This design was run with modified .lib files in place of the original ASAP7 PDK's. Gate delays, capacitances and power were changed (see the excerpt below), so these are not the results of the original ASAP7. The PDK's .lef, .gds and wire RC files are unchanged.

### config.mk
export PLATFORM = asap7
export DESIGN_NAME = pixel_stream_writer
export DESIGN_NICKNAME = d
export VERILOG_FILES = /design/src/rtl/pixel_stream_writer.sv
export SDC_FILE = /design/constraint.sdc
export NUM_CORES = 1
export LEC_CHECK = 0
export ABC_AREA = 1
export BUFFER_PORTS_ARGS = -buffer_cell BUFx2_ASAP7_75t_R
export CAP_MARGIN = 20
export CORE_MARGIN = 1.2
export CORE_UTILIZATION = 61
export CORNER = TC
export DETAILED_ROUTE_END_ITERATION = 10
export PLACE_DENSITY = 0.87
export SLEW_MARGIN = 20
export SYNTH_ARGS = -nofsm -noshare
export SYNTH_HDL_FRONTEND = slang
export SYNTH_SLANG_ARGS = --single-unit
export TC_NLDM_LIB_FILES = /design/modified/asap7sc7p5t_AO_RVT_TT_nldm_211120.lib /design/modified/asap7sc7p5t_INVBUF_RVT_TT_nldm_220122.lib /design/modified/asap7sc7p5t_OA_RVT_TT_nldm_211120.lib /design/modified/asap7sc7p5t_SIMPLE_RVT_TT_nldm_211120.lib /design/modified/asap7sc7p5t_SEQ_RVT_TT_nldm_220123.lib
### constraint.sdc
# times in ps, capacitances in fF
create_clock -name I_CLK -period 610 [get_ports I_CLK]
set_input_delay 30.5 -clock I_CLK [delete_from_list [all_inputs] [get_ports I_CLK]]
set_output_delay 30.5 -clock I_CLK [all_outputs]
set_load 2 [all_outputs]
### src/rtl/pixel_stream_writer.sv
// pixel_stream_writer: raster pixel stream to circular line-store write port, with row/window/frame status.
// Optional STREAM_WRITER_ERR_EN adds a sticky O_SHORT_FRAME_ERR for truncated lines or frames.
module pixel_stream_writer #(
    parameter int P_COLUMNS     = 640,
    parameter int P_ROWS        = 3,
    parameter int P_PIXEL_DEPTH = 24,
    parameter int P_FRAME_LINES = 480
) (
    input  logic                         I_CLK,
    input  logic                         I_RESET,
    input  logic                         I_ENABLE,
    input  logic                         I_FRAME_START,
    input  logic                         I_PIXEL_VALID,
    input  logic [P_PIXEL_DEPTH-1:0]     I_PIXEL,
    input  logic                         I_HOLD,
    output logic                         O_PIXEL_READY,
    output logic [$clog2(P_COLUMNS)-1:0] O_BUF_PIXEL_COL,
    output logic [$clog2(P_ROWS)-1:0]    O_BUF_PIXEL_ROW,
    output logic [P_PIXEL_DEPTH-1:0]     O_BUF_PIXEL,
    output logic                         O_BUF_WRITE_ENABLE,
    output logic                         O_BUF_READ_ENABLE,
    output logic                         O_ROW_DONE,
    output logic                         O_WINDOW_VALID,
`ifdef STREAM_WRITER_ERR_EN
    output logic                         O_SHORT_FRAME_ERR,
`endif
    output logic                         O_FRAME_DONE
);
    localparam int CW = $clog2(P_COLUMNS);
    localparam int RW = $clog2(P_ROWS);
    localparam int FW = $clog2(P_ROWS + 1);
    localparam int LW = $clog2(P_FRAME_LINES + 1);

    typedef enum logic [1:0] {IDLE, FILL, ROW_END, DONE} state_t;

    state_t                   state_q, state_d;
    logic [CW-1:0]            col_q, col_d, buf_col_q, buf_col_d;
    logic [RW-1:0]            row_q, row_d, buf_row_q, buf_row_d;
    logic [FW-1:0]            rows_filled_q, rows_filled_d;
    logic [LW-1:0]            line_cnt_q, line_cnt_d;
    logic [P_PIXEL_DEPTH-1:0] buf_pixel_q, buf_pixel_d;
    logic                     we_q, we_d, row_done_q, row_done_d;
    logic                     window_q, window_d, frame_done_q, frame_done_d;
    logic                     err_q, err_d;
    logic                     accept, last_col, frame_end;

    assign O_PIXEL_READY = (state_q == FILL) & I_ENABLE & ~I_HOLD & ~I_FRAME_START;
    assign accept        = O_PIXEL_READY & I_PIXEL_VALID;
    assign last_col      = col_q == CW'(P_COLUMNS - 1);
    assign frame_end     = line_cnt_q == LW'(P_FRAME_LINES);

    always_comb begin
        state_d       = state_q;
        col_d         = col_q;
        row_d         = row_q;
        rows_filled_d = rows_filled_q;
        line_cnt_d    = line_cnt_q;
        buf_col_d     = buf_col_q;
        buf_row_d     = buf_row_q;
        buf_pixel_d   = buf_pixel_q;
        err_d         = err_q;
        we_d          = 1'b0;
        row_done_d    = 1'b0;
        frame_done_d  = 1'b0;
        if (I_ENABLE && I_FRAME_START) begin
            err_d         = err_q | (((state_q == FILL) || (state_q == ROW_END)) &&
                                     ((col_q != '0) || (line_cnt_q < LW'(P_FRAME_LINES))));
            state_d       = FILL;
            col_d         = '0;
            row_d         = '0;
            rows_filled_d = '0;
            line_cnt_d    = '0;
        end else if (I_ENABLE) begin
            case (state_q)
                IDLE: state_d = IDLE;
                FILL: if (accept) begin
                    buf_col_d   = col_q;
                    buf_row_d   = row_q;
                    buf_pixel_d = I_PIXEL;
                    we_d        = 1'b1;
                    col_d       = last_col ? '0 : col_q + CW'(1);
                    if (last_col) begin
                        row_d         = (row_q == RW'(P_ROWS - 1)) ? '0 : row_q + RW'(1);
                        line_cnt_d    = line_cnt_q + LW'(1);
                        rows_filled_d = (rows_filled_q == FW'(P_ROWS)) ? rows_filled_q : rows_filled_q + FW'(1);
                        row_done_d    = 1'b1;
                        state_d       = ROW_END;
                    end
                end
                ROW_END: begin
                    state_d      = frame_end ? DONE : FILL;
                    frame_done_d = frame_end;
                end
                default: state_d = IDLE;
            endcase
        end
        window_d = rows_filled_d == FW'(P_ROWS);
    end

    always_ff @(posedge I_CLK or posedge I_RESET) begin
        if (I_RESET) begin
            state_q       <= IDLE;
            col_q         <= '0;
            row_q         <= '0;
            rows_filled_q <= '0;
            line_cnt_q    <= '0;
            buf_col_q     <= '0;
            buf_row_q     <= '0;
            buf_pixel_q   <= '0;
            we_q          <= 1'b0;
            row_done_q    <= 1'b0;
            window_q      <= 1'b0;
            frame_done_q  <= 1'b0;
            err_q         <= 1'b0;
        end else begin
            state_q       <= state_d;
            col_q         <= col_d;
            row_q         <= row_d;
            rows_filled_q <= rows_filled_d;
            line_cnt_q    <= line_cnt_d;
            buf_col_q     <= buf_col_d;
            buf_row_q     <= buf_row_d;
            buf_pixel_q   <= buf_pixel_d;
            we_q          <= we_d;
            row_done_q    <= row_done_d;
            window_q      <= window_d;
            frame_done_q  <= frame_done_d;
            err_q         <= err_d;
        end
    end

    assign O_BUF_PIXEL_COL    = buf_col_q;
    assign O_BUF_PIXEL_ROW    = buf_row_q;
    assign O_BUF_PIXEL        = buf_pixel_q;
    assign O_BUF_WRITE_ENABLE = we_q;
    assign O_BUF_READ_ENABLE  = 1'b0;
    assign O_ROW_DONE         = row_done_q;
    assign O_WINDOW_VALID     = window_q;
    assign O_FRAME_DONE       = frame_done_q;
`ifdef STREAM_WRITER_ERR_EN
    assign O_SHORT_FRAME_ERR  = err_q;
`else
    logic unused_err;
    assign unused_err = err_q;
`endif
endmodule

### asap7_excerpts/config.mk
# Some lines of asap7/config.mk
# A value set with ?= is a default, which the design's own settings replace.
export DONT_USE_CELLS          = *x1p*_ASAP7* *xp*_ASAP7*
export DONT_USE_CELLS          += SDF* ICG*
export PLACE_DENSITY ?= 0.60
export MIN_ROUTING_LAYER       ?= M2
export MIN_CLK_ROUTING_LAYER   ?= M4
export MAX_ROUTING_LAYER       ?= M7
### asap7_excerpts/tech.lef
# Some lines of asap7/lef/asap7_tech_1x_201209.lef
LAYER M1
  TYPE ROUTING ;
  DIRECTION VERTICAL ;
  PITCH 0.036 ;
  WIDTH 0.018 ;
END M1
LAYER M2
  TYPE ROUTING ;
  DIRECTION HORIZONTAL ;
  WIDTH 0.018 ;
  PITCH 0.045 0.036 ;
END M2
LAYER M3
  TYPE ROUTING ;
  DIRECTION VERTICAL ;
  PITCH 0.036 ;
  WIDTH 0.018 ;
END M3
LAYER M4
  TYPE ROUTING ;
  DIRECTION HORIZONTAL ;
  PITCH 0.048 ;
  WIDTH 0.024 ;
END M4
LAYER M5
  TYPE ROUTING ;
  DIRECTION VERTICAL ;
  PITCH 0.048 ;
  WIDTH 0.024 ;
END M5
LAYER M6
  TYPE ROUTING ;
  DIRECTION HORIZONTAL ;
  PITCH 0.064 ;
  WIDTH 0.032 ;
END M6
LAYER M7
  TYPE ROUTING ;
  DIRECTION VERTICAL ;
  PITCH 0.064 ;
  WIDTH 0.032 ;
  TYPE ROUTING ;
  DIRECTION VERTICAL ;
END M7
# Some lines of asap7/lef/asap7sc7p5t_28_R_1x_220121a.lef
SITE asap7sc7p5t
  CLASS CORE ;
  SIZE 0.054 BY 0.270 ;
END asap7sc7p5t
### asap7_excerpts/setRC.tcl
# Some lines of asap7/setRC.tcl
# kohm/um and fF/um, for estimates until the routed wires are extracted.
set_layer_rc -layer M2 -resistance 4.62311E-02 -capacitance 1.84542E-01
set_layer_rc -layer M3 -resistance 3.63251E-02 -capacitance 1.53955E-01
set_layer_rc -layer M4 -resistance 2.03083E-02 -capacitance 1.89434E-01
set_layer_rc -layer M5 -resistance 1.93005E-02 -capacitance 1.71593E-01
set_layer_rc -layer M6 -resistance 1.18619E-02 -capacitance 1.76146E-01
set_layer_rc -layer M7 -resistance 1.25311E-02 -capacitance 1.47030E-01
set_wire_rc -signal -resistance 3.23151E-02 -capacitance 1.73323E-01
set_wire_rc -clock -resistance 5.13971E-02 -capacitance 1.44549E-01
### asap7_excerpts/modified/cells.lib
/* modified .lib: these are not the original PDK's values */
/* An excerpt, not the whole library; the values are the modified ones that the flow read. Cells:
   for some kinds of gate, the type with the most total area after synthesis of the first run. It
   also covers part of the worst setup path after layout of the first run. Some of that path's arcs
   have their delay table, with only the index points near the path's slews and loads. The other
   tables are samples, cut to their first index points. Units and nominal conditions, the same in
   each file, are given once. Everything else is left out. */
/* /design/modified/asap7sc7p5t_AO_RVT_TT_nldm_211120.lib (modified) */
library (asap7sc7p5t_AO_RVT_TT_nldm_211120) {
  delay_model : table_lookup;
  capacitive_load_unit (1,ff);
  leakage_power_unit : "1pW";
  time_unit : "1ps";
  voltage_unit : "1V";
  nom_voltage : 0.7;
  lu_table_template (delay_template_7x7_x1) {
    variable_1 : input_net_transition;
    variable_2 : total_output_net_capacitance;
  }
  cell (AO21x1_ASAP7_75t_R) {
    area : 0.08748;
    leakage_power () {
      value : 185.639;
    }
    pin (Y) {
      direction : output;
      function : "(A1 * A2) + (B)";
      max_capacitance : 46.08;
      timing () {
        related_pin : "A1";
        timing_sense : positive_unate;
        timing_type : combinational;
        cell_rise (delay_template_7x7_x1) {
          index_1 ("5, 10, 20");
          index_2 ("0.72, 1.44");
          values ( \
            "15.4822, 18.521", \
            "16.511, 19.5483", \
            "18.4006, 21.4412" \
          );
        }
      }
    }
    pin (A1) {
      direction : input;
      capacitance : 0.428139;
    }
    pin (A2) {
      direction : input;
      capacitance : 0.438915;
    }
    pin (B) {
      direction : input;
      capacitance : 0.439467;
    }
  }
}
/* /design/modified/asap7sc7p5t_INVBUF_RVT_TT_nldm_220122.lib (modified) */
library (asap7sc7p5t_INVBUF_RVT_TT_nldm_211120) {
  lu_table_template (delay_template_7x7_x1) {
    variable_1 : input_net_transition;
    variable_2 : total_output_net_capacitance;
  }
  power_lut_template (power_template_7x7_x1) {
    variable_1 : input_transition_time;
    variable_2 : total_output_net_capacitance;
  }
  cell (BUFx2_ASAP7_75t_R) {
    area : 0.0729;
    leakage_power () {
      value : 96.8625;
    }
    pin (Y) {
      direction : output;
      function : "A";
      max_capacitance : 92.16;
    }
    pin (A) {
      direction : input;
      capacitance : 0.507565;
    }
  }
  cell (BUFx3_ASAP7_75t_R) {
    area : 0.08748;
    pin (Y) {
      direction : output;
      function : "A";
      max_capacitance : 92.16;
      timing () {
        related_pin : "A";
        timing_sense : positive_unate;
        timing_type : combinational;
        cell_rise (delay_template_7x7_x1) {
          index_1 ("80, 160");
          index_2 ("23.04, 46.08");
          values ( \
            "69.7546, 103.572", \
            "80.6005, 114.538" \
          );
        }
      }
    }
    pin (A) {
      direction : input;
      capacitance : 0.59811;
    }
  }
  cell (INVx1_ASAP7_75t_R) {
    area : 0.04374;
    leakage_power () {
      value : 41.9502;
    }
    pin (Y) {
      direction : output;
      function : "!A";
      max_capacitance : 46.08;
      internal_power () {
        related_pin : "A";
        rise_power (power_template_7x7_x1) {
          index_1 ("5, 10, 20");
          index_2 ("0.72, 1.44");
          values ( \
            "0.153186, 0.157194", \
            "0.146459, 0.15024", \
            "0.1441, 0.14649" \
          );
        }
      }
    }
    pin (A) {
      direction : input;
      capacitance : 0.588932;
    }
  }
  cell (INVx2_ASAP7_75t_R) {
    area : 0.05832;
    pin (Y) {
      direction : output;
      function : "!A";
      max_capacitance : 92.16;
      timing () {
        related_pin : "A";
        timing_sense : negative_unate;
        timing_type : combinational;
        cell_fall (delay_template_7x7_x1) {
          index_1 ("80, 160");
          index_2 ("1.44, 2.88, 5.76");
          values ( \
            "12.3295, 17.1796, 24.4804", \
            "15.8947, 22.603, 32.5561" \
          );
        }
      }
    }
    pin (A) {
      direction : input;
      capacitance : 1.13317;
    }
  }
}
/* /design/modified/asap7sc7p5t_OA_RVT_TT_nldm_211120.lib (modified) */
library (asap7sc7p5t_OA_RVT_TT_nldm_211120) {
  lu_table_template (delay_template_7x7_x1) {
    variable_1 : input_net_transition;
    variable_2 : total_output_net_capacitance;
  }
  cell (OAI21x1_ASAP7_75t_R) {
    area : 0.11664;
    leakage_power () {
      value : 165.3;
    }
    pin (Y) {
      direction : output;
      function : "(!A1 * !A2) + (!B)";
      max_capacitance : 46.08;
      timing () {
        related_pin : "A1";
        timing_sense : negative_unate;
        timing_type : combinational;
        cell_rise (delay_template_7x7_x1) {
          index_1 ("5, 10, 20");
          index_2 ("0.72, 1.44");
          values ( \
            "10.6415, 13.5768", \
            "12.2041, 15.1688", \
            "15.4451, 18.5637" \
          );
        }
      }
    }
    pin (A1) {
      direction : input;
      capacitance : 1.10128;
    }
    pin (A2) {
      direction : input;
      capacitance : 0.942972;
    }
    pin (B) {
      direction : input;
      capacitance : 1.23818;
    }
  }
}
/* /design/modified/asap7sc7p5t_SIMPLE_RVT_TT_nldm_211120.lib (modified) */
library (asap7sc7p5t_SIMPLE_RVT_TT_nldm_211120) {
  lu_table_template (delay_template_7x7_x1) {
    variable_1 : input_net_transition;
    variable_2 : total_output_net_capacitance;
  }
  power_lut_template (power_template_7x7_x1) {
    variable_1 : input_transition_time;
    variable_2 : total_output_net_capacitance;
  }
  cell (AND3x1_ASAP7_75t_R) {
    area : 0.08748;
    leakage_power () {
      value : 80.608;
    }
    pin (Y) {
      direction : output;
      function : "(A * B * C)";
      max_capacitance : 46.08;
      timing () {
        related_pin : "A";
        timing_sense : positive_unate;
        timing_type : combinational;
        cell_rise (delay_template_7x7_x1) {
          index_1 ("5, 10, 20");
          index_2 ("0.72, 1.44, 2.88");
          values ( \
            "27.16, 31.8501, 39.8712", \
            "28.7668, 33.5156, 41.4445", \
            "32.3207, 36.933, 44.9401" \
          );
        }
      }
    }
    pin (A) {
      direction : input;
      capacitance : 0.430521;
    }
    pin (B) {
      direction : input;
      capacitance : 0.403701;
    }
    pin (C) {
      direction : input;
      capacitance : 0.403172;
    }
  }
  cell (NAND3x1_ASAP7_75t_R) {
    area : 0.16038;
    leakage_power () {
      value : 106.457;
    }
    pin (Y) {
      direction : output;
      function : "(!A) + (!B) + (!C)";
      max_capacitance : 46.08;
    }
    pin (A) {
      direction : input;
      capacitance : 1.25477;
    }
    pin (B) {
      direction : input;
      capacitance : 1.22252;
    }
    pin (C) {
      direction : input;
      capacitance : 1.17176;
    }
  }
  cell (NAND3x2_ASAP7_75t_R) {
    area : 0.2916;
    pin (Y) {
      direction : output;
      function : "(!A) + (!B) + (!C)";
      max_capacitance : 92.16;
      timing () {
        related_pin : "B";
        timing_sense : negative_unate;
        timing_type : combinational;
        cell_fall (delay_template_7x7_x1) {
          index_1 ("40, 80");
          index_2 ("1.44, 2.88");
          values ( \
            "13.5468, 16.3403", \
            "16.405, 20.2071" \
          );
        }
      }
    }
    pin (A) {
      direction : input;
      capacitance : 2.56452;
    }
    pin (B) {
      direction : input;
      capacitance : 2.50684;
    }
    pin (C) {
      direction : input;
      capacitance : 2.31313;
    }
  }
  cell (NOR2x1_ASAP7_75t_R) {
    area : 0.08748;
    leakage_power () {
      value : 125.556;
    }
    pin (Y) {
      direction : output;
      function : "(!A * !B)";
      max_capacitance : 46.08;
      timing () {
        related_pin : "B";
        timing_sense : negative_unate;
        timing_type : combinational;
        cell_fall (delay_template_7x7_x1) {
          index_1 ("20, 40");
          index_2 ("0.72, 1.44");
          values ( \
            "11.2148, 14.2407", \
            "14.6672, 18.7914" \
          );
        }
      }
      internal_power () {
        related_pin : "B";
        rise_power (power_template_7x7_x1) {
          index_1 ("5, 10, 20");
          index_2 ("0.72, 1.44");
          values ( \
            "0.244047, 0.24883", \
            "0.23631, 0.243669", \
            "0.230997, 0.234919" \
          );
        }
      }
    }
    pin (A) {
      direction : input;
      capacitance : 0.650884;
    }
    pin (B) {
      direction : input;
      capacitance : 0.661167;
    }
  }
  cell (OR3x1_ASAP7_75t_R) {
    area : 0.08748;
    leakage_power () {
      value : 123.483;
    }
    pin (Y) {
      direction : output;
      function : "(A) + (B) + (C)";
      max_capacitance : 46.08;
      timing () {
        related_pin : "A";
        timing_sense : positive_unate;
        timing_type : combinational;
        cell_rise (delay_template_7x7_x1) {
          index_1 ("5, 10, 20");
          index_2 ("0.72, 1.44, 2.88");
          values ( \
            "18.2274, 22.42, 30.3876", \
            "20.5231, 24.7078, 32.6879", \
            "24.4619, 28.6567, 36.6456" \
          );
        }
      }
    }
    pin (A) {
      direction : input;
      capacitance : 0.579679;
    }
    pin (B) {
      direction : input;
      capacitance : 0.542001;
    }
    pin (C) {
      direction : input;
      capacitance : 0.542281;
    }
  }
  cell (TIEHIx1_ASAP7_75t_R) {
    area : 0.04374;
    leakage_power () {
      value : 0.68393;
    }
    pin (H) {
      direction : output;
      function : "1";
    }
  }
  cell (XOR2x2_ASAP7_75t_R) {
    area : 0.16038;
    leakage_power () {
      value : 330.227;
    }
    pin (Y) {
      direction : output;
      function : "(A * !B) + (!A * B)";
      max_capacitance : 92.16;
      timing () {
        related_pin : "A";
        timing_sense : positive_unate;
        timing_type : combinational;
        when : "!B";
        cell_rise (delay_template_7x7_x1) {
          index_1 ("5, 10, 20");
          index_2 ("1.44, 2.88");
          values ( \
            "27.3248, 31.959", \
            "28.7558, 33.3868", \
            "31.409, 36.0184" \
          );
        }
      }
    }
    pin (A) {
      direction : input;
      capacitance : 0.73667;
    }
    pin (B) {
      direction : input;
      capacitance : 0.777625;
    }
  }
}
/* /design/modified/asap7sc7p5t_SEQ_RVT_TT_nldm_220123.lib (modified) */
library (asap7sc7p5t_SEQ_RVT_TT_nldm_220123) {
  lu_table_template (delay_template_7x7) {
    variable_1 : input_net_transition;
    variable_2 : total_output_net_capacitance;
  }
  power_lut_template (passive_power_template_7x1) {
    variable_1 : input_transition_time;
  }
  cell (DFFASRHQNx1_ASAP7_75t_R) {
    area : 0.37908;
    leakage_power () {
      value : 386.664;
    }
    pin (QN) {
      direction : output;
      function : "IQN";
      max_capacitance : 46.08;
      timing () {
        related_pin : "CLK";
        timing_sense : non_unate;
        timing_type : rising_edge;
        cell_rise (delay_template_7x7) {
          index_1 ("20, 40");
          index_2 ("2.88, 5.76, 11.52");
          values ( \
            "74.2995, 89.2488, 115.006", \
            "80.2081, 95.1616, 120.893" \
          );
        }
      }
    }
    pin (CLK) {
      direction : input;
      capacitance : 0.41198;
      internal_power () {
        when : "(!D * !RESETN * !SETN * !QN)";
        rise_power (passive_power_template_7x1) {
          index_1 ("5, 10");
          values ( \
            "0.272354, 0.26939" \
          );
        }
      }
    }
    pin (D) {
      direction : input;
      capacitance : 0.499894;
    }
    pin (RESETN) {
      direction : input;
      capacitance : 0.658413;
    }
    pin (SETN) {
      direction : input;
      capacitance : 0.960711;
    }
    ff (IQN,IQNN) {
      clear : "!SETN";
      clocked_on : "CLK";
      next_state : "!D";
      preset : "!RESETN";
    }
  }
}
(results with the modified .lib)
# After elaboration in Yosys (flattened, before gate mapping)
# Cells that the tools add are included.
# word_totals
out_inout_bits	42
in_bits	30
wordCells	81
regBits	65
# op_classes
n_mux	40
addsub	4
reduce_logical	9
bitwise	7
eq_ne	9
# op_table
operator	n
10-bit two-way mux	5
9-bit two-way mux	5
2-bit two-way mux	17
1-bit two-way mux	12
10-bit by 1-bit adder with 10-bit output, second input constant	1
10-bit == test, second input constant	1
9-bit by 1-bit adder with 9-bit output, second input constant	1
9-bit == test, second input constant	1
2-bit == test, second input constant	4
4-bit AND reduction	2
2-bit nonzero test	4
3-bit by 2-bit != test with 1-bit output, second input constant	2
3-bit AND reduction	2
2-bit by 1-bit adder with 2-bit output, second input constant	2
1-bit AND	4
2-bit one-hot mux with 2 select lines	1
1-bit inverter	3
2-bit by 1-bit == test with 1-bit output, second input constant	1
1-bit logical AND	1

# Depth between registers and ports, before layout
# Gate-level depths: netlist of the first run.
# logic_depth
depth_word	10
depth_mapped	9
depth_no_buf	8

# Worst setup path before layout of the first run
# No wires, ideal clock.
# synth_timing
kind	register -> register
start	register col_q[3]
end	register line_cnt_q[3]
path_slack_ps	367.2
n_path_buf	0
arrival_time_ps	223.5
path_stages_with_launch	9
required_time_ps	590.7
synth_period_minus_slack_ps	242.8
setup_ps	19.3
cell_sequence	DFFASRHQNx1 -> NOR2x2 -> NAND2x2 -> NOR3x2 -> AOI21x1 -> INVx4 -> NOR2x1 -> NOR2x1 -> INVx2
# synth_between
elab_chain_len	3
# synth_lines
element	line_no	source
from (decl)	37	logic [CW-1:0] col_q, col_d, buf_col_q, buf_col_d;
from (signal assigned)	117	col_q <= col_d;
10-bit == test	49	assign last_col = col_q == CW'(P_COLUMNS - 1);
2-bit nonzero test (no source line)	--	
4-bit AND reduction (no source line)	--	
to (signal assigned)	120	line_cnt_q <= line_cnt_d;
to (decl)	40	logic [LW-1:0] line_cnt_q, line_cnt_d;
# No other way between the ends.
# A chain may end at the register's enable or synchronous reset.

# Final worst setup path of the first run
# layout_timing
start	register state_q[1]
end	register col_q[8]
# layout_between
elab_chain_len	7
word_cells_on_any_way	8
classes_between	1 x eq/ne; 4 x bitwise; 3 x reduce/logical
# layout_lines
element	line_no	source
from (decl)	36	state_t state_q, state_d;
from (signal assigned)	116	state_q <= state_d;
2-bit by 1-bit == test with 1-bit output *	47, 74	
1-bit AND (3 in series)	47	assign O_PIXEL_READY = (state_q == FILL) & I_ENABLE & ~I_HOLD & ~I_FRAME_START;
1-bit AND	48	assign accept = O_PIXEL_READY & I_PIXEL_VALID;
2-bit nonzero test (no source line)	--	
3-bit AND reduction (no source line) *	--	
# Mark *: on every way between the ends. The rest lies on a longest branch, timed or not.

# Use of the excerpt's cells after synthesis of the first run
# synth_cells_by_type
lib_cell	n	total_area_um2
DFFASRHQNx1	65	24.640
NOR2x1	85	7.436
INVx1	89	3.893
AO21x1	43	3.762
NAND3x1	10	1.604
BUFx2	8	0.583
OAI21x1	5	0.583
INVx2	7	0.408
BUFx3	4	0.350
NAND3x2	1	0.292
AND3x1	2	0.175
OR3x1	2	0.175
XOR2x2	1	0.160
TIEHIx1	1	0.044
other types (13)	76	9.433
total	399	53.538

# Slew, load and delay along the final worst setup path of the first run
# Extracted parasitics: loads include the wires, and delays are computed at the effective capacitance, not at the whole load.
# layout_launch
kind	register -> register
launch_clock_arrival_ps	69.7
# layout_path_arcs
lib_cell	pins	edge_in_out	input_wire_delay_ps	in_slew_ps	load_fF	arc_delay_ps	out_arrival_ps
DFFASRHQNx1	CLK->QN	rise->rise	0.0	36.1	5.14	90.6	160.3
NAND3x2	B->Y	rise->fall	0.4	63.9	2.54	17.8	178.5
NOR3x2	A->Y	fall->rise	0.2	19.3	25.81	57.3	235.9
BUFx3	A->Y	rise->rise	1.6	122.8	29.66	81.8	319.3
INVx2	A->Y	rise->fall	6.7	111.3	5.41	26.4	352.5
NOR2x1	A->Y	fall->rise	0.4	32.2	1.60	19.0	371.8
NOR2x1	B->Y	rise->fall	0.1	20.5	0.93	12.2	384.0
NOR3x1	A->Y	fall->rise	0.1	14.8	0.61	10.7	394.8
# layout_path_end
arrival_time_ps	394.9
required_time_ps	658.7
path_slack_ps	263.9

(results with the modified .lib)
==> results.sh, run 1 <==
export IMPL_place_port_buffers=70
export IMPL_critPathCaptureType="flop"
export IMPL_path_class="reg2reg"
export IMPL_synthFlopType="DFFASRHQNx1"
export IMPL_clock_path_buffers=2
export IMPL_min_path_type="in2reg"
export IMPL_skew_ps=6.602
export IMPL_powerDensity_nw_per_um2=6707
export IMPL_num_antenna_cells=0
export IMPL_fmax_mhz=2889
export IMPL_switching_power_uw=156.6
export IMPL_cts_root_buf="BUFx2"
export IMPL_cts_max_level=3
export IMPL_drv_slew=0
export IMPL_drtIter0Drc=78
export IMPL_clock_power_share=0.193
export IMPL_ctsResizeCount=0
export IMPL_worst_slew_pin_slew_ps=202.6
export IMPL_cts_buffers=9
export IMPL_grt_pass1_wl_um=1720
export IMPL_vias=3917
export IMPL_period_share=0.5675
export IMPL_ioPinCount=72
export IMPL_rows=34
export IMPL_critPathMaxFanout=42
export IMPL_period_minus_slack_ps=346.2
export IMPL_status="completed"
export IMPL_vdd_ir_drop_max_v=0.002545
export IMPL_final_common_cell="BUFx2"
export IMPL_ff2ff_setup_slack_ps=264
export IMPL_syn2layout_area_growth_pct=26.44
export IMPL_wire_per_inst_um=1.587
export IMPL_power_uw=454.0
export IMPL_cp_required_ps=659
export IMPL_viasPerCell=5.971
export IMPL_drv_cap=0
export IMPL_hold_viol_final=0
export IMPL_grt_pass1_vias=3677
export IMPL_initial_core_util=0.6279
export IMPL_ys_types=27
export IMPL_synth_seq_area_share=0.4602
export IMPL_cts_tree="built"
export IMPL_power_leakage_nw=49.23
export IMPL_dr_pass1_iters=4
export IMPL_die_h_um=11.77
export IMPL_ys_ff_latch=65
export IMPL_grt_max_degree=66
export IMPL_p_seq_frac=0.412
export IMPL_clock_latency_ps=70
export IMPL_mostFrequentLayoutCells="BUFx2, INVx1, NOR2x1, DFFASRHQNx1, TIEHIx1"
export IMPL_setup_violations=0
export IMPL_p_int_uw=297.3
export IMPL_die_x_um=11.77
export IMPL_slew_headroom=0.3669
export IMPL_switching_share=0.3450
export IMPL_drive_gt1_frac=0.2789
export IMPL_route_detailed_drc=0
export IMPL_dieArea_sq_um=138.5
export IMPL_fillers=368
export IMPL_hpwl_um=670.7
export IMPL_clk_pin_slew_ps=36
export IMPL_gr_usage_all_layers=0.09546
export IMPL_rsz0062_at_grt="false"
export IMPL_synth_largest_area_cell="DFFASRHQNx1"
export IMPL_ant_nets=0
export IMPL_p_comb_frac=0.395
export IMPL_overflow=0
export IMPL_cts_sinks=65
export IMPL_syn_inst=399
export IMPL_crit_arrival_ps=395
export IMPL_drt_wl_total_um=1041
export IMPL_gp_congestion=0.5464
export IMPL_avgSynthCellArea_sq_um=0.1342
export IMPL_ys_warn_count=1
export IMPL_final_nets=613
export IMPL_finalSetupTns_ps=0
export IMPL_core_sq_um=85.26
export IMPL_syn_cell_area_sq_um=53.54
export IMPL_cp_start_kind="flop"
export IMPL_async_flop_share=1.000
export IMPL_synth_top_area_frac=0.4602
export IMPL_synth_area_top_cells="DFFASRHQNx1, NOR2x1, INVx1"
[cell type report]
class	instances	area, sq um	share of cell area
Clock buffer	13	1.414	0.02089
Clock inverter	3	0.2333	0.003446
Inverter	97	4.403	0.06504
Multi-Input combinational cell	220	23.08	0.3409
Sequential cell	65	24.64	0.3640
Tap cell	68	1.983	0.02929
Tie cell	66	2.887	0.04264
Timing Repair Buffer	124	9.054	0.1337
[worst paths after layout]
kind / from / end / cells past startpoint
max in group asynchronous: I_RESET / O_BUF_PIXEL_COL[1] / 3
worst max register to register: state_q[1] / col_q[8] / 7
worst min register to register: rows_filled_q[1] / O_WINDOW_VALID / 1
worst min-delay path: I_FRAME_START / line_cnt_q[7] / 5
min in group asynchronous: I_RESET / O_BUF_PIXEL[17] / 3
worst max-delay path: state_q[1] / col_q[8] / 7
[cells in the mapped netlist, drive strengths merged (2+ instances only)]
cell type   n
INV        97
NOR2       89
DFFASRHQN  65
AO21       44
AOI21      29
NAND2      22
BUF        15
NOR3       13
NAND3      11
OAI21       5
AND3        2
OR3         2
[critical path, cell delays in order, from the launching register on]
cell and delay [ps]:
DFFASRHQNx1 91, NAND3x2 18, NOR3x2 57, BUFx3 82
INVx2 26, NOR2x1 19, NOR2x1 12, NOR3x1 11
[cells by family after synthesis]
| kind of cell | share of synthesized area |
|---|---|
| AOI/OAI and AO/OA | 0.1506 |
| xor gates and xnor gates | 0.002996 |
| buffers and inverters | 0.1070 |
| DFF | 0.4602 |
| other | 0.001634 |
| and+or+nand+nor | 0.2775 |
[power groups by stage]
stage               logic (mW)  clock network (mW)  registers, mW
global route             0.189              0.0926          0.189
CTS                      0.176              0.0883          0.186
finish                   0.179              0.0876          0.187
floorplan                0.118                   0          0.186
global placement         0.166                   0          0.188
detailed placement       0.168                   0          0.190
[registers in the layout, summed over array words and instances (netlist names)]
name,count
O_BUF_PIXEL_COL,10
state_q,2
line_cnt_q,9
row_q,2
O_ROW_DONE,1
col_q,10
rows_filled_q,2
O_BUF_WRITE_ENABLE,1
O_FRAME_DONE,1
O_WINDOW_VALID,1
O_BUF_PIXEL,24
O_BUF_PIXEL_ROW,2
[per-stage QoR]
stage	hold slack (ps)	cells	setup WS, ps	utilization	cell area, sq um
2_1_floorplan	36.12	463	367.2	-	56.34
3_3_place_gp	54.41	587	278.6	0.7293	62.18
3_5_place_dp	54.77	587	272.4	0.7293	62.18
4_1_cts	1.358	655	266.4	0.7931	67.62
5_1_grt	5.810	656	244.4	0.7939	67.69
6_report	8.473	656	263.9	0.7939	67.69
[what timing repair did]
| item | 4_1_cts | 5_1_grt |
|---|---|---|
| hold buffers | 52 | 1 |
| setup buffers | 0 | 0 |
| hold endpoints to repair | 39 | 1 |
[per-layer routing]
metal | GRT usage | vias to the layer above | wire [um]
M7 | 0 | - | 0
M2 | 0.2190 | 2110 | 380
M6 | 0 | 0 | 0
M5 | 0.03066 | 0 | 33
M1 | - | 1495 | -
M3 | 0.1962 | 276 | 522
M4 | 0.02124 | 36 | 105
No activity file was read; power rests on OpenSTA's default activity.
==> inputs of run 2 (changes only) <==
--- a/config.mk
+++ b/config.mk
@@ -9,10 +9,10 @@
 export BUFFER_PORTS_ARGS = -buffer_cell BUFx2_ASAP7_75t_R
 export CAP_MARGIN = 20
 export CORE_MARGIN = 1.2
-export CORE_UTILIZATION = 61
+export CORE_UTILIZATION = 51
 export CORNER = TC
 export DETAILED_ROUTE_END_ITERATION = 10
-export PLACE_DENSITY = 0.87
+export PLACE_DENSITY = 0.78
 export SLEW_MARGIN = 20
 export SYNTH_ARGS = -nofsm -noshare
 export SYNTH_HDL_FRONTEND = slang
==> constraint.sdc (replaced) <==
# times in ps, capacitances in fF
create_clock -name I_CLK -period 307 [get_ports I_CLK]
set_input_delay 15.35 -clock I_CLK [delete_from_list [all_inputs] [get_ports I_CLK]]
set_output_delay 15.35 -clock I_CLK [all_outputs]
set_load 2 [all_outputs]
(results with the modified .lib)
==> run 2 against run 1 <==
Against the previous run:
- worst setup slack lost 240 ps
- via count shrank 0.36%
- clock-buffer cell count grew 3
- combinational power grew 130%
- non-clock buffer count grew 31
- critical path type unchanged
- largest power group is now combinational cells
==> results.sh, run 2 (synthesis gave the netlist of run 1 again) <==
export IMPL_status="completed"
export IMPL_crit_chain="NAND3x2 -> NOR3x2 -> BUFx3 -> NOR2x1 -> AO21x1 -> BUFx2"
export IMPL_cts_buffers=9
export IMPL_powerDensity_nw_per_um2=13680
export IMPL_core_sq_um=101.4
export IMPL_drt_wl_total_um=1035
export IMPL_hpwl_um=674.9
export IMPL_clock_latency_ps=69
export IMPL_cts_sinks=65
export IMPL_initial_core_util=0.5279
export IMPL_slew_headroom=0.3767
export IMPL_vdd_ir_drop_max_v=0.006522
export IMPL_power_leakage_nw=51.29
export IMPL_min_path_type="in2reg"
export IMPL_crit_arrival_ps=334
export IMPL_m4_length_um=73
export IMPL_place_ws_ps=38.33
export IMPL_dieArea_sq_um=159.9
export IMPL_rows=37
export IMPL_dp_cells=596
export IMPL_wl_m3_um=526
export IMPL_route_detailed_drc=0
export IMPL_grt_max_degree=66
export IMPL_critPathMaxStageDelay_ps=90
export IMPL_drive_gt1_frac=0.3134
export IMPL_cp_start_kind="flop"
export IMPL_critPathMaxFanout=25
export IMPL_setup_violations=0
export IMPL_wire_per_inst_um=1.494
export IMPL_overflow=0
export IMPL_finalSetupTns_ps=0
export IMPL_worst_slack_ps=21.43
export IMPL_period_minus_slack_ps=285.6
export IMPL_fin_util=0.6941
export IMPL_worst_slew_pin_slew_ps=199.5
export IMPL_skew_ps=7.090
export IMPL_cts_root_buf="BUFx2"
export IMPL_rsz0062_at_grt="false"
export IMPL_fillers=464
export IMPL_grt_pass1_vias=3752
export IMPL_syn2layout_area_growth_pct=31.48
export IMPL_die_x_um=12.65
export IMPL_cts_tree="built"
export IMPL_period_share=0.9302
export IMPL_vias=3903
export IMPL_num_antenna_cells=0
export IMPL_cts_max_level=3
export IMPL_clock_path_buffers=2
export IMPL_gp_congestion=0.5439
export IMPL_fmax_mhz=3502
export IMPL_drtIter0Drc=91
export IMPL_drv_slew=0
export IMPL_drt_m2_wl_um=399
export IMPL_final_nets=644
export IMPL_cp_required_ps=356
export IMPL_clk_pin_slew_ps=32
export IMPL_dr_pass1_iters=4
export IMPL_hold_slack_ps=12.47
export IMPL_viasPerCell=5.632
export IMPL_largest_reg_flops=24
export IMPL_ctsResizeCount=0
export IMPL_final_cells=693
export IMPL_die_h_um=12.65
export IMPL_hold_viol_final=0
export IMPL_grt_pass1_wl_um=1732
export IMPL_mostFrequentLayoutCells="BUFx2, INVx1, NOR2x1, DFFASRHQNx1, TIEHIx1"
export IMPL_critPathCaptureType="flop"
export IMPL_path_class="reg2reg"
export IMPL_drv_cap=0
export IMPL_ioPinCount=72
export IMPL_critPathSlowestCell="DFFASRHQNx1"
export IMPL_ant_nets=0
export IMPL_final_common_cell="BUFx2"
export IMPL_place_port_buffers=70
export IMPL_gr_usage_all_layers=0.08145
-- run 2: cell types whose count changed in the layout (fill, tap and decap cells not counted) --
cell,previous run,this run
BUFx10,2,3
BUFx3,1,2
BUFx2,132,162
INVx3,2,0
BUFx6f,0,2
INVx1,88,89
INVx4,2,1
INVx2,8,7
-- run 2: area by class of cell --
type | count | area (sq um) | area share
Clock buffer | 16 | 1.764 | 0.02506
Inverter | 97 | 4.389 | 0.06234
Multi-Input combinational cell | 220 | 23.08 | 0.3279
Sequential cell | 65 | 24.64 | 0.3500
Tap cell | 74 | 2.158 | 0.03065
Tie cell | 66 | 2.887 | 0.04101
Timing Repair Buffer | 155 | 11.47 | 0.1630
-- run 2: critical path, delay by kind of cell, from the launching register on --
family | cells | cell delay [ps]
AOI/OAI and AO/OA | 1 | 17
buffers and inverters | 2 | 74
DFF | 1 | 90
and+or+nand+nor | 3 | 78
-- run 2: layer usage --
metal / up-vias / track usage / share of wire
M4: 34 / 0.01940 / 0.071
M3: 191 / 0.1659 / 0.51
M2: 2123 / 0.1831 / 0.39
M7: - / 0 / 0
M5: 0 / 0.02959 / 0.034
M1: 1555 / - / -
M6: 0 / 0 / 0
-- run 2: final timing paths --
kind                             startpoint                  to  cells after the start  slack (ps)
max                              state_q[1]      O_BUF_PIXEL[6]                      6          21
min                           I_PIXEL_VALID            col_q[5]                      5          12
max reg2reg                      state_q[1]      O_BUF_PIXEL[6]                      6          21
min reg2reg                rows_filled_q[1]      O_WINDOW_VALID                      1          57
max in group asynchronous           I_RESET  O_BUF_PIXEL_COL[1]                      4         236
min in group asynchronous           I_RESET      O_BUF_PIXEL[9]                      4          19
-- run 2: where the power goes --
group	switching, mW	total [mW]	internal (mW)
Sequential	0.0500	0.370	0.320
Clock	0.0782	0.183	0.105
Combinational	0.184	0.410	0.227
Total	0.312	0.963	0.651
-- run 2: timing repair --
action	CTS	global route
hold endpoints to repair	35	2
hold buffers	79	2
setup buffers	0	0
-- run 2: per-stage QoR --
step / total power, mW / cell area, sq um
after floorplan: 0.6043 / 56.34
after global placement: 0.7076 / 62.72
after detailed placement: 0.7121 / 62.72
after CTS: 0.9582 / 70.25
after global routing: 1.001 / 70.39
final: 0.9632 / 70.39
==> inputs of run 3 (changes only) <==
--- a/config.mk
+++ b/config.mk
@@ -9,10 +9,10 @@
 export BUFFER_PORTS_ARGS = -buffer_cell BUFx2_ASAP7_75t_R
 export CAP_MARGIN = 20
 export CORE_MARGIN = 1.2
-export CORE_UTILIZATION = 51
+export CORE_UTILIZATION = 57
 export CORNER = TC
 export DETAILED_ROUTE_END_ITERATION = 10
-export PLACE_DENSITY = 0.78
+export PLACE_DENSITY = 0.82
 export SLEW_MARGIN = 20
 export SYNTH_ARGS = -nofsm -noshare
 export SYNTH_HDL_FRONTEND = slang
==> constraint.sdc (replaced) <==
# times in ps, capacitances in fF
create_clock -name I_CLK -period 316 [get_ports I_CLK]
set_input_delay 15.8 -clock I_CLK [delete_from_list [all_inputs] [get_ports I_CLK]]
set_output_delay 15.8 -clock I_CLK [all_outputs]
set_load 2 [all_outputs]
(results with the modified .lib)
==> run 3 against run 2 <==
Against the previous run:
- via count increased by 2.5%
- clock power down 7%
- final area fell by 0.37%
- critical path type unchanged
==> results.sh, run 3 (synthesis gave the netlist of run 1 again) <==
export IMPL_die_x_um=12.09
export IMPL_power_leakage_nw=51.07
export IMPL_overflow=0
export IMPL_wire_per_inst_um=1.604
export IMPL_vdd_ir_drop_max_v=0.007228
export IMPL_place_port_buffers=70
export IMPL_cts_sinks=65
export IMPL_clock_latency_ps=72
export IMPL_multiInputGateArea_sq_um=23.08
export IMPL_drt_wl_total_um=1105
export IMPL_crit_arrival_ps=344
export IMPL_core_sq_um=90.83
export IMPL_fin_util=0.7721
export IMPL_worst_slew_pin_slew_ps=140.0
export IMPL_die_h_um=12.09
export IMPL_cts_max_level=3
export IMPL_final_nets=644
export IMPL_hpwl_um=691.7
export IMPL_dp_cells=591
export IMPL_grt_pass1_vias=3823
export IMPL_min_path_type="in2async"
export IMPL_drv_slew=0
export IMPL_critPathCaptureType="flop"
export IMPL_crit_chain="NAND3x2 -> NOR3x2 -> BUFx3 -> NOR2x1 -> AO21x1 -> BUFx2"
export IMPL_ant_nets=0
export IMPL_final_common_cell="BUFx2"
export IMPL_critPathMaxFanout=40
export IMPL_cts_tree="built"
export IMPL_route_detailed_drc=0
export IMPL_grt_max_degree=45
export IMPL_num_antenna_cells=0
export IMPL_gp_congestion=0.5588
export IMPL_power_uw=934.1
export IMPL_hold_viol_final=0
export IMPL_cts_setup_buffers=0
export IMPL_status="completed"
export IMPL_ioPinCount=72
export IMPL_drv_cap=0
export IMPL_slew_headroom=0.5624
export IMPL_top_layer="M5"
export IMPL_rows=35
export IMPL_clk_pin_slew_ps=43
export IMPL_viasPerCell=5.804
export IMPL_cts_buffers=9
export IMPL_setup_violations=0
export IMPL_initial_core_util=0.5894
export IMPL_skew_ps=8.530
export IMPL_rsz0062_at_grt="false"
export IMPL_syn2layout_area_growth_pct=30.99
export IMPL_r2r_start="state_q[1]"
export IMPL_critPathMaxStageDelay_ps=92
export IMPL_final_cells=689
export IMPL_drt_m2_wl_um=406
export IMPL_ff2ff_setup_slack_ps=24
export IMPL_vias=3999
export IMPL_period_share=0.9240
export IMPL_cp_required_ps=368
export IMPL_dieArea_sq_um=146.2
export IMPL_clock_path_buffers=2
export IMPL_fillers=401
export IMPL_reg2reg_depth=6
export IMPL_grt_pass1_wl_um=1814
export IMPL_cp_start_kind="flop"
export IMPL_gr_usage_all_layers=0.09351
export IMPL_dr_pass1_iters=3
export IMPL_drtIter0Drc=71
export IMPL_hold_slack_ps=4.066
export IMPL_critPathSlowestCell="DFFASRHQNx1"
export IMPL_cts_root_buf="BUFx2"
export IMPL_period_minus_slack_ps=292.0
export IMPL_m4_length_um=105
export IMPL_reg2reg_to="O_BUF_PIXEL[5]"
export IMPL_finalSetupTns_ps=0
export IMPL_largest_reg_flops=24
export IMPL_drive_gt1_frac=0.3134
export IMPL_wl_m3_um=558
export IMPL_powerDensity_nw_per_um2=13320
export IMPL_path_class="reg2reg"
export IMPL_mostFrequentLayoutCells="BUFx2, INVx1, NOR2x1, DFFASRHQNx1, TIEHIx1"
export IMPL_fmax_mhz=3425
export IMPL_register_area_sq_um=24.64
==> run 3: stage by stage <==
stage	setup slack, ps	area (sq um)
after global routing	11.78	70.13
after detailed placement	53.65	62.52
after CTS	29.82	70.13
after floorplan	73.18	56.34
after global placement	59.30	62.52
final	24.01	70.13
==> run 3: critical path, delay by kind of cell, from the launching register on <==
kind / cells / cell delay [ps]
flip-flops: 1 / 92
AO/OA/AOI/OAI: 1 / 18
buffers and inverters: 2 / 77
AND/OR/NAND/NOR: 3 / 73
==> run 3: metal layers <==
metal	vias up	GRT usage
M1	1555	-
M2	2144	0.2092
M3	266	0.1964
M4	34	0.02232
M5	0	0.02772
M6	0	0
M7	-	0
==> run 3: final cells by class <==
type | count | area share
Inverter | 97 | 0.06258
Clock inverter | 6 | 0.007692
Tie cell | 66 | 0.04116
Tap cell | 70 | 0.02911
Sequential cell | 65 | 0.3514
Clock buffer | 10 | 0.01559
Multi-Input combinational cell | 220 | 0.3291
Timing Repair Buffer | 155 | 0.1634
==> run 3: what timing repair did <==
item                                    in CTS  in global routing
hold buffers                                82                  0
endpoints found under the hold margin       59                  0
endpoints found under the setup margin       0                  0
gates resized for setup                      0                  0
==> run 3: where the power goes <==
group | total [mW] | internal (mW) | switching, mW
Clock | 0.170 | 0.0764 | 0.0939
Combinational | 0.403 | 0.220 | 0.183
Sequential | 0.361 | 0.310 | 0.0510
Total | 0.934 | 0.606 | 0.328
==> run 3: worst max path at each step <==
| stage | slack, ps | cells past startpoint | to | start |
|---|---|---|---|---|
| detailed placement | 54 | 8 | line_cnt_q[3] | col_q[3] |
| global placement | 59 | 8 | line_cnt_q[4] | col_q[3] |
| CTS | 30 | 6 | O_BUF_PIXEL[8] | state_q[1] |
| global route | 12 | 6 | O_BUF_PIXEL[2] | state_q[1] |
| floorplan | 73 | 8 | line_cnt_q[3] | col_q[3] |
| finish | 24 | 6 | O_BUF_PIXEL[5] | state_q[1] |
